$ cat src/rtl/fifo_sync_param_if.sv
// Handshake bundle for fifo_sync_param: producer-side write signals, consumer-side read signals and status flags.
// master drives requests and write data; slave (the FIFO) returns data, flags and occupancy.
interface fifo_sync_param_if #(
    parameter int DATA_WIDTH = 8,
    parameter int ADDR_WIDTH = 3
);
    logic                  wr_en;
    logic [DATA_WIDTH-1:0] data_in;
    logic                  full;
    logic                  almost_full;
    logic                  overflow;
    logic                  rd_en;
    logic [DATA_WIDTH-1:0] data_out;
    logic                  data_valid;
    logic                  empty;
    logic                  almost_empty;
    logic                  underflow;
    logic [ADDR_WIDTH:0]   count;

    modport master (
        output wr_en, data_in, rd_en,
        input  full, almost_full, overflow, data_out, data_valid,
               empty, almost_empty, underflow, count
    );

    modport slave (
        input  wr_en, data_in, rd_en,
        output full, almost_full, overflow, data_out, data_valid,
               empty, almost_empty, underflow, count
    );
endinterface

$ cat src/rtl/fifo_sync_param.sv
// Parametrised synchronous FIFO with occupancy count, almost-full/almost-empty thresholds and error pulses.
// Define FIFO_SYNC_FWFT_EN for first-word-fall-through reads; the default build uses a registered read.
module fifo_sync_param #(
    parameter int DATA_WIDTH    = 8,
    parameter int ADDR_WIDTH    = 3,
    parameter int AFULL_THRESH  = 6,
    parameter int AEMPTY_THRESH = 1
) (
    input logic              clk,
    input logic              reset,
    fifo_sync_param_if.slave bus
);
    localparam int DEPTH = 1 << ADDR_WIDTH;

    typedef logic [ADDR_WIDTH:0] ptr_t;

    localparam ptr_t ONE      = ptr_t'(1);
    localparam ptr_t DEPTH_C  = ptr_t'(DEPTH);
    localparam ptr_t AFULL_C  = ptr_t'(AFULL_THRESH);
    localparam ptr_t AEMPTY_C = ptr_t'(AEMPTY_THRESH);

    logic [DATA_WIDTH-1:0] mem [DEPTH];

    ptr_t wr_ptr;
    ptr_t rd_ptr;
    ptr_t count_q;
    ptr_t count_nxt;

    logic full_q;
    logic almost_full_q;
    logic empty_q;
    logic almost_empty_q;
    logic overflow_q;
    logic underflow_q;
    logic wr_acc;
    logic rd_acc;

    logic [ADDR_WIDTH-1:0] wr_idx;
    logic [ADDR_WIDTH-1:0] rd_idx;

    assign wr_idx = wr_ptr[ADDR_WIDTH-1:0];
    assign rd_idx = rd_ptr[ADDR_WIDTH-1:0];

    // NOTE: every variable gets a value before any branch so always_comb never infers a latch.
    always_comb begin
        wr_acc    = bus.wr_en & (~full_q | bus.rd_en);
        rd_acc    = bus.rd_en & ~empty_q;
        count_nxt = count_q;
        case ({wr_acc, rd_acc})
            2'b10:   count_nxt = count_q + ONE;
            2'b01:   count_nxt = count_q - ONE;
            default: count_nxt = count_q;
        endcase
    end

    // Flags are derived from the next occupancy so they land on the same edge as count.
    // NOTE: sequential state uses non-blocking assignments so every register samples pre-edge values.
    always_ff @(posedge clk or posedge reset) begin
        if (reset) begin
            wr_ptr         <= '0;
            rd_ptr         <= '0;
            count_q        <= '0;
            full_q         <= 1'b0;
            almost_full_q  <= 1'b0;
            empty_q        <= 1'b1;
            almost_empty_q <= 1'b1;
            overflow_q     <= 1'b0;
            underflow_q    <= 1'b0;
        end else begin
            if (wr_acc) wr_ptr <= wr_ptr + ONE;
            if (rd_acc) rd_ptr <= rd_ptr + ONE;
            count_q        <= count_nxt;
            full_q         <= (count_nxt == DEPTH_C);
            almost_full_q  <= (count_nxt >= AFULL_C);
            empty_q        <= (count_nxt == '0);
            almost_empty_q <= (count_nxt <= AEMPTY_C);
            overflow_q     <= bus.wr_en & full_q & ~bus.rd_en;
            underflow_q    <= bus.rd_en & empty_q;
        end
    end

    // NOTE: storage has no reset; pointers and count alone define which words are live.
    always_ff @(posedge clk) begin
        if (wr_acc) mem[wr_idx] <= bus.data_in;
    end

`ifdef FIFO_SYNC_FWFT_EN
    // Head word is shown as soon as it exists; driving zero while empty keeps the bus free of stale data.
    assign bus.data_out   = empty_q ? '0 : mem[rd_idx];
    assign bus.data_valid = ~empty_q;
`else
    logic [DATA_WIDTH-1:0] data_q;
    logic                  data_valid_q;

    always_ff @(posedge clk or posedge reset) begin
        if (reset) begin
            data_q       <= '0;
            data_valid_q <= 1'b0;
        end else begin
            data_valid_q <= rd_acc;
            if (rd_acc) data_q <= mem[rd_idx];
        end
    end

    assign bus.data_out   = data_q;
    assign bus.data_valid = data_valid_q;
`endif

    assign bus.count        = count_q;
    assign bus.full         = full_q;
    assign bus.almost_full  = almost_full_q;
    assign bus.empty        = empty_q;
    assign bus.almost_empty = almost_empty_q;
    assign bus.overflow     = overflow_q;
    assign bus.underflow    = underflow_q;
endmodule

$ cat src/flat_wrapper.sv
// flat-port wrapper written by rule: the top's interface ports become plain ports
module fifo_sync_param_flat 
#(
    parameter int DATA_WIDTH    = 8,
    parameter int ADDR_WIDTH    = 3,
    parameter int AFULL_THRESH  = 6,
    parameter int AEMPTY_THRESH = 1
)
  (clk, reset, bus_wr_en, bus_data_in, bus_rd_en, bus_full, bus_almost_full, bus_overflow, bus_data_out, bus_data_valid, bus_empty, bus_almost_empty, bus_underflow, bus_count);
  fifo_sync_param_if #(.DATA_WIDTH(DATA_WIDTH), .ADDR_WIDTH(ADDR_WIDTH)) bus_i ();
  input logic clk;
  input logic reset;
  input wire logic [$bits(bus_i.wr_en)-1:0] bus_wr_en;
  input wire logic [$bits(bus_i.data_in)-1:0] bus_data_in;
  input wire logic [$bits(bus_i.rd_en)-1:0] bus_rd_en;
  output wire logic [$bits(bus_i.full)-1:0] bus_full;
  output wire logic [$bits(bus_i.almost_full)-1:0] bus_almost_full;
  output wire logic [$bits(bus_i.overflow)-1:0] bus_overflow;
  output wire logic [$bits(bus_i.data_out)-1:0] bus_data_out;
  output wire logic [$bits(bus_i.data_valid)-1:0] bus_data_valid;
  output wire logic [$bits(bus_i.empty)-1:0] bus_empty;
  output wire logic [$bits(bus_i.almost_empty)-1:0] bus_almost_empty;
  output wire logic [$bits(bus_i.underflow)-1:0] bus_underflow;
  output wire logic [$bits(bus_i.count)-1:0] bus_count;
  assign bus_i.wr_en = bus_wr_en;
  assign bus_i.data_in = bus_data_in;
  assign bus_i.rd_en = bus_rd_en;
  assign bus_full = bus_i.full;
  assign bus_almost_full = bus_i.almost_full;
  assign bus_overflow = bus_i.overflow;
  assign bus_data_out = bus_i.data_out;
  assign bus_data_valid = bus_i.data_valid;
  assign bus_empty = bus_i.empty;
  assign bus_almost_empty = bus_i.almost_empty;
  assign bus_underflow = bus_i.underflow;
  assign bus_count = bus_i.count;
  fifo_sync_param #(.DATA_WIDTH(DATA_WIDTH), .ADDR_WIDTH(ADDR_WIDTH), .AFULL_THRESH(AFULL_THRESH), .AEMPTY_THRESH(AEMPTY_THRESH)) u_core (.clk(clk), .reset(reset), .bus(bus_i));
endmodule
$ cat config.mk
export PLATFORM = ihp-sg13g2
export DESIGN_NAME = fifo_sync_param_flat
export DESIGN_NICKNAME = d
export VERILOG_FILES = /design/src/rtl/fifo_sync_param_if.sv /design/src/rtl/fifo_sync_param.sv /design/src/flat_wrapper.sv
export SDC_FILE = /design/constraint.sdc
export NUM_CORES = 1
export LEC_CHECK = 0
export ABC_AREA = 1
export BUFFER_PORTS_ARGS = -buffer_cell sg13g2_buf_2
export CORE_ASPECT_RATIO = 1.75
export CORE_UTILIZATION = 40
export DETAILED_ROUTE_END_ITERATION = 10
export PLACE_DENSITY = 0.65
export SYNTH_ARGS = -nofsm -noshare
export SYNTH_HDL_FRONTEND = slang
export SYNTH_SLANG_ARGS = --single-unit
$ cat constraint.sdc
create_clock -name clk -period 1.1 [get_ports clk]
set_input_delay 0 -clock clk [delete_from_list [all_inputs] [get_ports clk]]
set_output_delay 0 -clock clk [all_outputs]
set_load 0.1 [all_outputs]
# After elaboration in Yosys (flattened, before gate mapping)
# Memories as Yosys holds them, arrays and structs flattened. A register that Yosys moved wholly into a read port is not among the register bits.
# Index checks and enable logic that the tools add are counted.
# word_totals
regBits	19
ram_bits	64
out_inout_bits	19
mem_count	1
# mem_list
name	depth	word_bits	read_ports	rd_clocked_by_memory_dff	wr	line	text
u_core.mem	8	8	1	1	1	fifo_sync_param.sv:22	logic [DATA_WIDTH-1:0] mem [DEPTH];
# op_classes
add_sub_neg	4
order_cmp	2
n_eq_ne	3
muxes	3
bitwise	9
n_reduce_logical	1
# ops
op	n
4-bit by 1-bit adder with 4-bit output, second input constant	3
4-bit one-hot mux with 2 select lines	1
1-bit bitwise AND	5
4-bit == test, second input constant	1
4-bit by 3-bit >= comparator with 1-bit output, second input constant	1
4-bit by 1-bit less-or-equal comparator with 1-bit output, second input constant	1
4-bit zero test	1
4-bit by 1-bit subtractor with 4-bit output, second input constant	1
1-bit inverter	3
2-bit by 1-bit == test with 1-bit output, second input constant	1
2-bit == test, second input constant	1
1-bit two-way mux	2
1-bit OR	1

# Logic depth before layout (Yosys ltp)
# Gate-level depths: netlist of the first run.
# logic_depth
ltp_word	6
ltp_mapped	11

# Worst setup path after synthesis of the first run
# OpenSTA, ideal clock, no wires.
# synth_path
kind	register to register
startpoint	register u_core.count_q[1] (netlist: u_core.bus.count[1])
endpoint	register u_core.almost_empty_q (netlist: u_core.bus.almost_empty)
setup_time_ns	0.135
arrival_ns	1.125
slack_ns	-0.160
stages_incl_launch_ff	9
path_buffers	0
period_less_slack_ns	1.260
cell_sequence	dfrbpq_1 -> inv_1 -> nor2_2 -> inv_2 -> o21ai_1 -> nand2_2 -> nand2_2 -> xor2_1 -> nand3_1
# synth_via
elab_chain_cells	3
# synth_rtl
element	line	text
from (decl)	fifo_sync_param.sv:26	ptr_t count_q;
from (signal assigned)	fifo_sync_param.sv:72	count_q <= count_nxt;
4-bit by 1-bit subtractor with 4-bit output / 4-bit by 1-bit adder with 4-bit output (equally long branches)	fifo_sync_param.sv:51, fifo_sync_param.sv:50	
4-bit one-hot mux with 2 select lines *	fifo_sync_param.sv:49	case ({wr_acc, rd_acc})
4-bit by 1-bit less-or-equal comparator with 1-bit output *	fifo_sync_param.sv:76	almost_empty_q <= (count_nxt <= AEMPTY_C);
to (signal assigned)	fifo_sync_param.sv:76	
to (decl)	fifo_sync_param.sv:32	logic almost_empty_q;
# Mark *: on every way between the ends. The rest lies on a longest branch, timed or not.
# A chain may end at the register's enable or synchronous reset.

# Final worst setup path of the first run
# layout_path
startpoint	register u_core.empty_q (netlist: u_core.bus.empty)
endpoint	register u_core.full_q (netlist: u_core.bus.full)
# layout_via
elab_chain_cells	5
# layout_rtl
element	line	text
from (decl)	fifo_sync_param.sv:31	logic empty_q;
from (signal assigned)	fifo_sync_param.sv:75	empty_q <= (count_nxt == '0);
1-bit inverter *	fifo_sync_param.sv:47	rd_acc = bus.rd_en & ~empty_q;
1-bit bitwise AND *	fifo_sync_param.sv:47	
2-bit by 1-bit == test with 1-bit output / 2-bit == test (equally long branches)	fifo_sync_param.sv:49	
4-bit one-hot mux with 2 select lines *	fifo_sync_param.sv:49	
4-bit == test *	fifo_sync_param.sv:73	full_q <= (count_nxt == DEPTH_C);
to (signal assigned)	fifo_sync_param.sv:73	
to (decl)	fifo_sync_param.sv:29	logic full_q;
# Marked as above.

==> key figures, run 1 <==
Drt
  • Vias post-DR: 3,317
  • Via/cell ratio: 5.58
  • Avg WL per Cell: 22.0 µm
  • DRT Pass-1 Iters: 4
  • Drt initial violations: 162
  • Routed Metal3 length: 4890 µm
  • Total routed wirelength: 13,100 µm
  • Post-route ant nets: 0
  • Metal4 WL: 364 µm
  • DRC: 0
  • Metal2 wire length: 7820 µm

Yosys
  • Main flop type after synthesis: dfrbpq_1
  • Post-synthesis cell type count: 24
  • Post-synth top area cell: dfrbpq_1
  • Register area share after synthesis: 59.6%
  • Yosys top cell area share: 59.6%
  • Post-Syn Area: 0.00731 mm²
  • YS warnings: 1
  • Main area contributors after synthesis: dfrbpq_1, o21ai_1, nand2_1, nand3_1, nand2b_1
  • Most frequent cell after synthesis: dfrbpq_1
  • Mapped Cells: 439
  • Synth top cells by count: dfrbpq_1, nand2_1, o21ai_1, nand3_1, inv_1
  • Yosys reg bits: 89
  • Avg Cell Area, Syn: 16.7 µm²

Setup path
  • CP Data Required Time: 1270 ps
  • Worst r2r src: u_core.bus.empty
  • Worst-path maximum fanout: 5
  • CP Buf/Inv Count: 1
  • CP Launch Type: flop
  • R2R Path End: u_core.bus.full
  • Critical path's slowest cell: dfrbpq_2
  • Reg2reg setup slack: 9 ps
  • CP Capture Type: flop
  • Largest stage delay on the critical path: 190 ps
  • Reg2Reg Depth: 10
  • Crit path cell chain: nand3_1 > buf_2 > nand2_2 > a21oi_1 > nand2_1 > nand2_1 > nor2_1 > nor2b_2 > nand2_1 > nor2_1
  • Most frequent CP cell: nand2_1
  • Crit Path Class: flop to flop
  • Arrival time at the worst endpoint: 1260 ps
  • CP delay by family, top: simple AND/OR/NAND/NOR gates

GRT
  • GRT overflow: 0
  • First-pass GRT wire length: 20,600 µm
  • Largest net degree at the start of global routing: 17
  • Vias in the first global route: 3,275
  • Initial antenna violation count: 0
  • GRT Total Usage: 6.35%

Clock tree
  • CTS buffer count: 17
  • CTS HTree Levels: 4
  • Clock Tree Buf Depth: 2
  • Clk Tree Root Cell: buf_8
  • Clock sink count: 89
  • Clk slew on worst S/H paths: 30 ps
  • CTS tree: done
  • Worst skew pair latency: 290 ps

Floorplan
  • Initial core utilization: 41.3%
  • Ports: 31
  • N_taps: 0
  • Die extent in y: 214 µm
  • Die ar.: 0.0293 mm²
  • Die W: 137 µm
  • FP Rows: 46
  • Core outline area: 0.0177 mm²

STA
  • Skew final: 2.69 ps
  • Slew Limit Fails: 0
  • Max-slew headroom: 91.2%
  • Final Hold Viols: 0
  • RSZ-0062 raised after global routing: yes
  • Maximum clock frequency: 0.917 GHz
  • Final worst-path cycle share: 99.2%
  • Minimum clock period: 1090 ps
  • Max-fanout violation count: 1
  • Worst-margin pin slew: 220 ps
  • Final Setup Violations: 0

Power
  • Pwr Total: 14,200 µW
  • PwrDens: 1520 mW/mm²
  • Worst VDD drop: 24,700 µV
  • Static leakage: 0.581 µW

Worst hold path
  • Worst Hold Depth: 4
  • Worst Hold Launch: bus_rd_en
  • WHS Endpoint: u_core.rd_ptr[0]
  • HP Class: input pin to flop

Cells and area
  • Final core utilization: 52.6%
  • Final Net Count: 601
  • Fillcell total: 1,008
  • Area delta synth->final: 27.2%
  • Share of layout cells above drive strength 1: 17.5%
  • N_diodes: 0

Place
  • Final Wtd Congestion: 0.489
  • Port Buffers: 30
  • Post-DP HPWL: 10,100 µm

Run
  • Number of max-cap violations: 0

Run status
  • Outcome: finished with violations
  • Violated checks: max-fanout violations
==> layer usage <==
layer	part of all wire (%)	vias up	global-route usage, %
Metal4	2.8	2	0.161
Metal2	60	1483	18.2
Metal5	0.0076	-	0
Metal1	-	1762	-
Metal3	37	70	8.45
==> worst min-delay path, cell delays in order <==
cell	delay (ps)
buf_2	70
nand2_2	40
buf_2	100
xnor2_1	60
==> layout make-up <==
type	instances	area (µm²)	area share, %
Clock inverter	7	38.1	0.410
Inverter	38	218	2.34
Multi-Input combinational cell	295	2610	28.1
Tie cell	64	464	4.99
Timing Repair Buffer	84	846	9.09
Clock buffer	17	749	8.06
Sequential cell	89	4370	47.0
==> layout by cell type (no fill, tap or decap), types with 3 or more instances in the layout <==
| cell | Yosys | layout |
|---|---|---|
| xnor2_1 | 6 | 6 |
| buf_2 | 6 | 45 |
| nand2_2 | 13 | 13 |
| nand2b_1 | 28 | 28 |
| nor2_1 | 14 | 11 |
| inv_1 | 36 | 41 |
| o21ai_1 | 79 | 79 |
| buf_1 | 10 | 26 |
| dlygate4sd3_1 | 0 | 3 |
| tiehi | 1 | 64 |
| a21oi_1 | 11 | 11 |
| dfrbpq_2 | 0 | 6 |
| buf_16 | 0 | 16 |
| inv_2 | 1 | 3 |
| a22oi_1 | 5 | 5 |
| dfrbpq_1 | 89 | 83 |
| nand3_1 | 44 | 44 |
| buf_4 | 0 | 4 |
| nand2_1 | 84 | 84 |
| buf_8 | 0 | 7 |
| nor2_2 | 3 | 6 |
==> cells by family after synthesis <==
family | Yosys count | share of synthesized area (%)
and+or+nand+nor | 190 | 21.7
buffers and inverters | 54 | 4.67
DFF | 89 | 59.6
other | 1 | 0.0993
AOI/OAI and AO/OA | 98 | 12.5
xor gates and xnor gates | 7 | 1.39
==> flip-flops by register name, summed over array words and instances (netlist names) <==
name and count:
u_core.bus.count 4, u_core.bus.data_valid 1, u_core.bus.overflow 1, u_core.bus.empty 1, u_core.rd_ptr 3, u_core.bus.almost_empty 1, u_core.bus.full 1, u_core.bus.almost_full 1
u_core.bus.data_out 8, u_core.bus.underflow 1, u_core.wr_ptr 3, u_core.mem 64
==> how the worst max path moves through the flow <==
stage	from	end	slack (ps)	depth (start not counted)
after CTS	u_core.bus.full	u_core.mem[3][6]	2	6
after detailed placement	u_core.bus.empty	u_core.bus.empty	-80	7
after global routing	u_core.bus.empty	u_core.bus.full	-60	10
final	u_core.bus.empty	u_core.bus.full	9	10
after global placement	u_core.bus.empty	u_core.bus.almost_empty	10	7
after floorplan	u_core.bus.full	u_core.mem[3][0]	0.001	6
==> stage by stage <==
stage	worst slack, ps	hold slack (ps)	instances	setup TNS (ps)	area (µm²)
floorplan	0.00122	95.5	502	0	7780
global placement	11.8	205	559	0	8380
detailed placement	-77.6	204	559	-273	8380
CTS	1.85	0.223	588	0	9230
global route	-56.6	20.5	594	-168	9300
finish	9.10	26.1	594	0	9300
==> report_power, final <==
group / internal (µW) / total, µW / switching [µW]
combinational: 1470 / 4160 / 2690
clock: 2190 / 3180 / 986
sequential: 6330 / 6830 / 501
total: 10000 / 14200 / 4180
==> timing repair <==
| item | in CTS | in global routing |
|---|---|---|
| setup buffers | 2 | 6 |
| resized for setup | 0 | 9 |
| pin swaps | 1 | 5 |
| hold buffers | 3 | 0 |
| endpoints found under the setup margin | 5 | 36 |
| hold endpoints to repair | 3 | 0 |
(Power assumes the default switching activity.)
==> run 2: changes to the inputs <==
PLACE_DENSITY = 0.63   (was 0.65)
SLEW_MARGIN = 30   (was not set)
clock period = 1.07 ns   (was 1.1 ns; I/O delays follow)
==> key figures, run 2 (synthesized netlist as in run 1, its figures left out) <==
Run status
  • Outcome: finished with violations
  • Violated checks: max-fanout violations, negative setup slack

Cells and area
  • Most frequent cells in the layout: dfrbpq_1, nand2_1, o21ai_1
  • Final core utilization: 53.3%
  • Reg with most FFs: u_core.mem
  • N_diodes: 0
  • Commonest non-fill, non-tap cell in the layout: dfrbpq_1
  • Design area: 0.00944 mm²
  • Final Net Count: 603
  • Max FFs per register: 64
  • Share of layout cells above drive strength 1: 19.2%
  • Area delta synth->final: 29.1%

STA
  • Worst-margin pin slew: 229 ps
  • TNS Setup: -354 ps
  • Final Hold Viols: 0
  • Final worst-path cycle share: 107%
  • Minimum clock period: 1150 ps
  • Slew Limit Fails: 0
  • WHS: 40.8 ps
  • RSZ-0062 raised after global routing: yes
  • Post-route setup slack: -75.4 ps
  • Skew final: 5.16 ps
  • Max-slew headroom: 90.9%
  • Maximum clock frequency: 0.873 GHz
  • Final Setup Violations: 6
  • Max-fanout violation count: 1

Floorplan
  • Ports: 31
  • FP Rows: 46
  • Die extent in y: 214 µm
  • N_taps: 0
  • Initial core utilization: 41.3%
  • Die ar.: 0.0293 mm²
  • Die W: 137 µm
  • Core outline area: 0.0177 mm²

Setup path
  • CP Capture Type: flop
  • CP Data Required Time: 1240 ps
  • Critical Path Source: u_core.bus.empty
  • Worst r2r src: u_core.bus.empty
  • Arrival time at the worst endpoint: 1320 ps
  • CP Launch Type: flop
  • Critical path's slowest cell: dfrbpq_2
  • CP Buf/Inv Count: 1
  • Crit path cell chain: nand3_1 > nor2_2 > inv_2 > o21ai_1 > nand2_2 > nand2_2 > xor2_1 > nand3_1
  • CP delay by family, top: simple AND/OR/NAND/NOR gates
  • Largest stage delay on the critical path: 190 ps
  • Crit Path Class: flop to flop
  • Worst-path maximum fanout: 5

Drt
  • Avg WL per Cell: 22.5 µm
  • Via/cell ratio: 5.52
  • Drt initial violations: 233
  • Vias post-DR: 3,333
  • DRC: 0
  • DRT Pass-1 Iters: 4
  • Post-route ant nets: 0
  • Total routed wirelength: 13,600 µm

GRT
  • Initial antenna violation count: 0
  • Metal3 GRT Util: 8.66%
  • Metal4 Use GR: 0.145%
  • GRT overflow: 0
  • Largest net degree at the start of global routing: 17
  • Metal2 Use GR: 18.4%
  • Busiest grt layer: Metal2
  • GRT Total Usage: 6.45%
  • First-pass GRT wire length: 20,800 µm
  • Vias in the first global route: 3,267

Power
  • Switching power total: 4350 µW
  • Clock network fraction of total power: 23.0%
  • Combinational group share of total power: 29.4%
  • PwrDens: 1560 mW/mm²
  • Static leakage: 0.572 µW
  • Switching Share: 29.6%
  • Internal Power: 10,400 µW
  • Flop pwr share: 47.6%
  • Worst VDD drop: 17,800 µV

Clock tree
  • Worst skew pair latency: 290 ps
  • CTS buffer count: 17
  • Clock sink count: 89
  • Clk Tree Root Cell: buf_8
  • Clk slew on worst S/H paths: 30 ps
  • CTS HTree Levels: 4
  • CTS tree: done
  • Clock Tree Buf Depth: 2

Worst hold path
  • HP Class: input pin to flop
  • Worst Hold Launch: bus_data_in[5]

Run
  • Number of max-cap violations: 0

Place
  • Dpl cell area: 0.00834 mm²
  • Post-DP HPWL: 10,300 µm
  • Final Wtd Congestion: 0.492
  • Port Buffers: 30
  • Dpl ws: -39.7 ps
## run 2: power groups by stage
stage	Clock, µW	Combinational, µW	Sequential [µW]
CTS	3450	4170	7010
floorplan	0	2200	7760
finish	3380	4330	7020
global placement	0	4080	7020
global route	3580	4740	7130
detailed placement	0	4140	7040
## run 2: final cells by class
type	count	area, µm²
clock buffers	25	807
clock inverters	7	38.1
fillers	1017	8260
inverters	38	220
multi-input cells	295	2630
flip-flops and latches	89	4370
tie cells	64	464
repair buffers	86	904
## run 2: per-stage QoR
| step | cells | power [µW] |
|---|---|---|
| 2_1_floorplan | 502 | 9960 |
| 3_3_place_gp | 559 | 11100 |
| 3_5_place_dp | 559 | 11200 |
| 4_1_cts | 594 | 14600 |
| 5_1_grt | 604 | 15500 |
| 6_report | 604 | 14700 |
## run 2: worst min-delay path: cells and delay by family
family,cells,cell delay (ps)
buffers and inverters,2,210
AOI/OAI and AO/OA,1,100
## run 2: final timing paths
kind / end / slack, ps / cells after the start
worst max-delay path: u_core.bus.empty / -80 / 8
worst min-delay path: u_core.mem[6][5] / 40 / 3
worst max register to register: u_core.bus.empty / -80 / 8
worst min register to register: u_core.mem[0][1] / 290 / 2
max in group asynchronous: u_core.rd_ptr[2] / 760 / 3
min in group asynchronous: u_core.bus.almost_empty / 50 / 2
## run 2: routing by layer
layer	up-vias	routed length, µm
Metal5	-	0
Metal4	0	713
Metal3	57	5100
Metal2	1503	7800
Metal1	1773	-
## run 2: what timing repair did
action / 4_1_cts / 5_1_grt
endpoints found under the setup margin: 5 / 56
hold buffers: 3 / 0
setup buffers: 0 / 10
pin swaps: 1 / 16
gates resized for setup: 3 / 29
hold endpoints to repair: 3 / 0
==> run 3: changes to the inputs <==
CORE_ASPECT_RATIO = 0.5   (was 1.75)
RECOVER_POWER = 50   (was not set)
==> key figures, run 3 (synthesized netlist as in run 1, its figures left out) <==
Run status
  • Outcome: finished with violations
  • Violated checks: max-fanout violations, negative setup slack

STA
  • Maximum clock frequency: 0.902 GHz
  • Worst-margin pin slew: 428 ps
  • Final Setup Violations: 5
  • Slew Limit Fails: 0
  • Minimum clock period: 1110 ps
  • Post-route setup slack: -39.2 ps
  • Max-slew headroom: 82.9%
  • WHS: 25.4 ps
  • Skew final: 13.2 ps
  • Final worst-path cycle share: 104%
  • RSZ-0062 raised after global routing: yes
  • Final Hold Viols: 0
  • Max-fanout violation count: 1

Floorplan
  • Initial core utilization: 42.3%
  • Die W: 226 µm
  • FP Rows: 24
  • Die extent in y: 131 µm
  • Core outline area: 0.0173 mm²
  • N_taps: 0
  • Die ar.: 0.0295 mm²
  • Ports: 31

Drt
  • Metal2 wire length: 6440 µm
  • Total routed wirelength: 13,700 µm
  • Via/cell ratio: 5.43
  • Post-route ant nets: 0
  • DRT Pass-1 Iters: 4
  • Metal4 WL: 202 µm
  • Routed Metal3 length: 7070 µm
  • DRC: 0
  • Vias post-DR: 3,265
  • Drt initial violations: 152
  • Avg WL per Cell: 22.8 µm

Clock tree
  • CTS HTree Levels: 4
  • Clock Tree Buf Depth: 2
  • Clock sink count: 89
  • Clk Tree Root Cell: buf_8
  • Worst skew pair latency: 300 ps
  • CTS tree: done
  • Clk slew on worst S/H paths: 30 ps
  • CTS buffer count: 17

Place
  • Port Buffers: 30
  • Post-DP HPWL: 10,400 µm
  • Final Wtd Congestion: 0.472
  • Dpl ws: -32.7 ps

Setup path
  • CP Data Required Time: 1240 ps
  • CP Launch Type: flop
  • Worst-path maximum fanout: 5
  • Arrival time at the worst endpoint: 1280 ps
  • Critical path's slowest cell: dfrbpq_2
  • Largest stage delay on the critical path: 200 ps
  • Crit Path Class: flop to flop
  • Crit path cell chain: nand3_1 > nor2_2 > inv_2 > o21ai_1 > nand2_2 > nand2_2 > xor2_1 > nand3_1
  • CP Capture Type: flop

Run
  • Number of max-cap violations: 0

Cells and area
  • Final core utilization: 54.1%
  • Most frequent cells in the layout: dfrbpq_1, nand2_1, o21ai_1
  • Commonest non-fill, non-tap cell in the layout: dfrbpq_1
  • Register Area: 0.00437 mm²
  • Area delta synth->final: 27.8%
  • Multi-input gate area: 0.00261 mm²
  • Share of layout cells above drive strength 1: 15.3%
  • N_diodes: 0
  • Fillcell total: 990
  • Final Net Count: 601
  • Reg with most FFs: u_core.mem
  • Max FFs per register: 64

GRT
  • GRT Total Usage: 6.41%
  • GRT overflow: 0
  • Vias in the first global route: 3,408
  • Largest net degree at the start of global routing: 17
  • First-pass GRT wire length: 21,400 µm
  • Initial antenna violation count: 0

Power
  • PwrDens: 1570 mW/mm²
  • Static leakage: 0.550 µW
  • Pwr Total: 14,700 µW
  • Worst VDD drop: 15,500 µV

Worst hold path
  • HP Class: input pin to asynchronous set/reset pin
## run 3: changes by cell type in the layout (fill, tap and decap cells not counted), sizes merged
cell  change
buf       -3
## run 3: final timing paths
check                      cells after the start                       to              from  slack (ps)
setup / recovery                               8  u_core.bus.almost_empty  u_core.bus.empty         -40
hold / removal                                 2   u_core.bus.almost_full             reset          30
setup reg to reg                               8  u_core.bus.almost_empty  u_core.bus.empty         -40
hold reg to reg                                2         u_core.mem[1][4]  u_core.mem[1][4]         290
max in group asynchronous                      3         u_core.rd_ptr[0]             reset         730
min in group clk                               4         u_core.rd_ptr[0]         bus_rd_en          30
## run 3: final cells by class
cell class / instances / area share (%)
sequential: 89 / 46.8
clock inverter: 7 / 0.408
timing repair buffer: 84 / 8.99
inverter: 38 / 2.35
clock buffer: 24 / 8.56
multi-input combinational: 295 / 28.0
tie: 64 / 4.97
## run 3: through the flow
stage / instance area, µm² / TNS [ps] / std cells
after floorplan: 7800 / 0 / 502
after global placement: 8370 / -69.8 / 560
after detailed placement: 8370 / -88.8 / 560
after CTS: 9290 / -19.3 / 597
after global routing: 9350 / -4050 / 601
final: 9350 / -99.4 / 601
## run 3: repair_timing
action	in CTS	in global routing
setup endpoints to repair	9	44
setup buffers	3	4
hold buffers	3	0
endpoints found under the hold margin	3	0
resized for setup	2	15
pin swaps	5	9
## run 3: critical path, delay by kind of cell (launching register included)
kind	cells	cell delay, ps
AND/OR/NAND/NOR	5	490
flip-flops	1	200
XOR/XNOR	1	180
AO/OA/AOI/OAI	1	60
buffers and inverters	1	50
## run 3: layer usage
| metal | global-route usage, % | share of wire, % |
|---|---|---|
| Metal2 | 13.5 | 47 |
| Metal3 | 12.2 | 51 |
| Metal4 | 0 | 1.5 |
| Metal5 | 0 | 0.13 |
## run 3: power by group
| part | internal [µW] | switching (µW) |
|---|---|---|
| clock | 2330 | 1070 |
| combinational | 1460 | 2770 |
| sequential | 6510 | 539 |
| total | 10300 | 4380 |
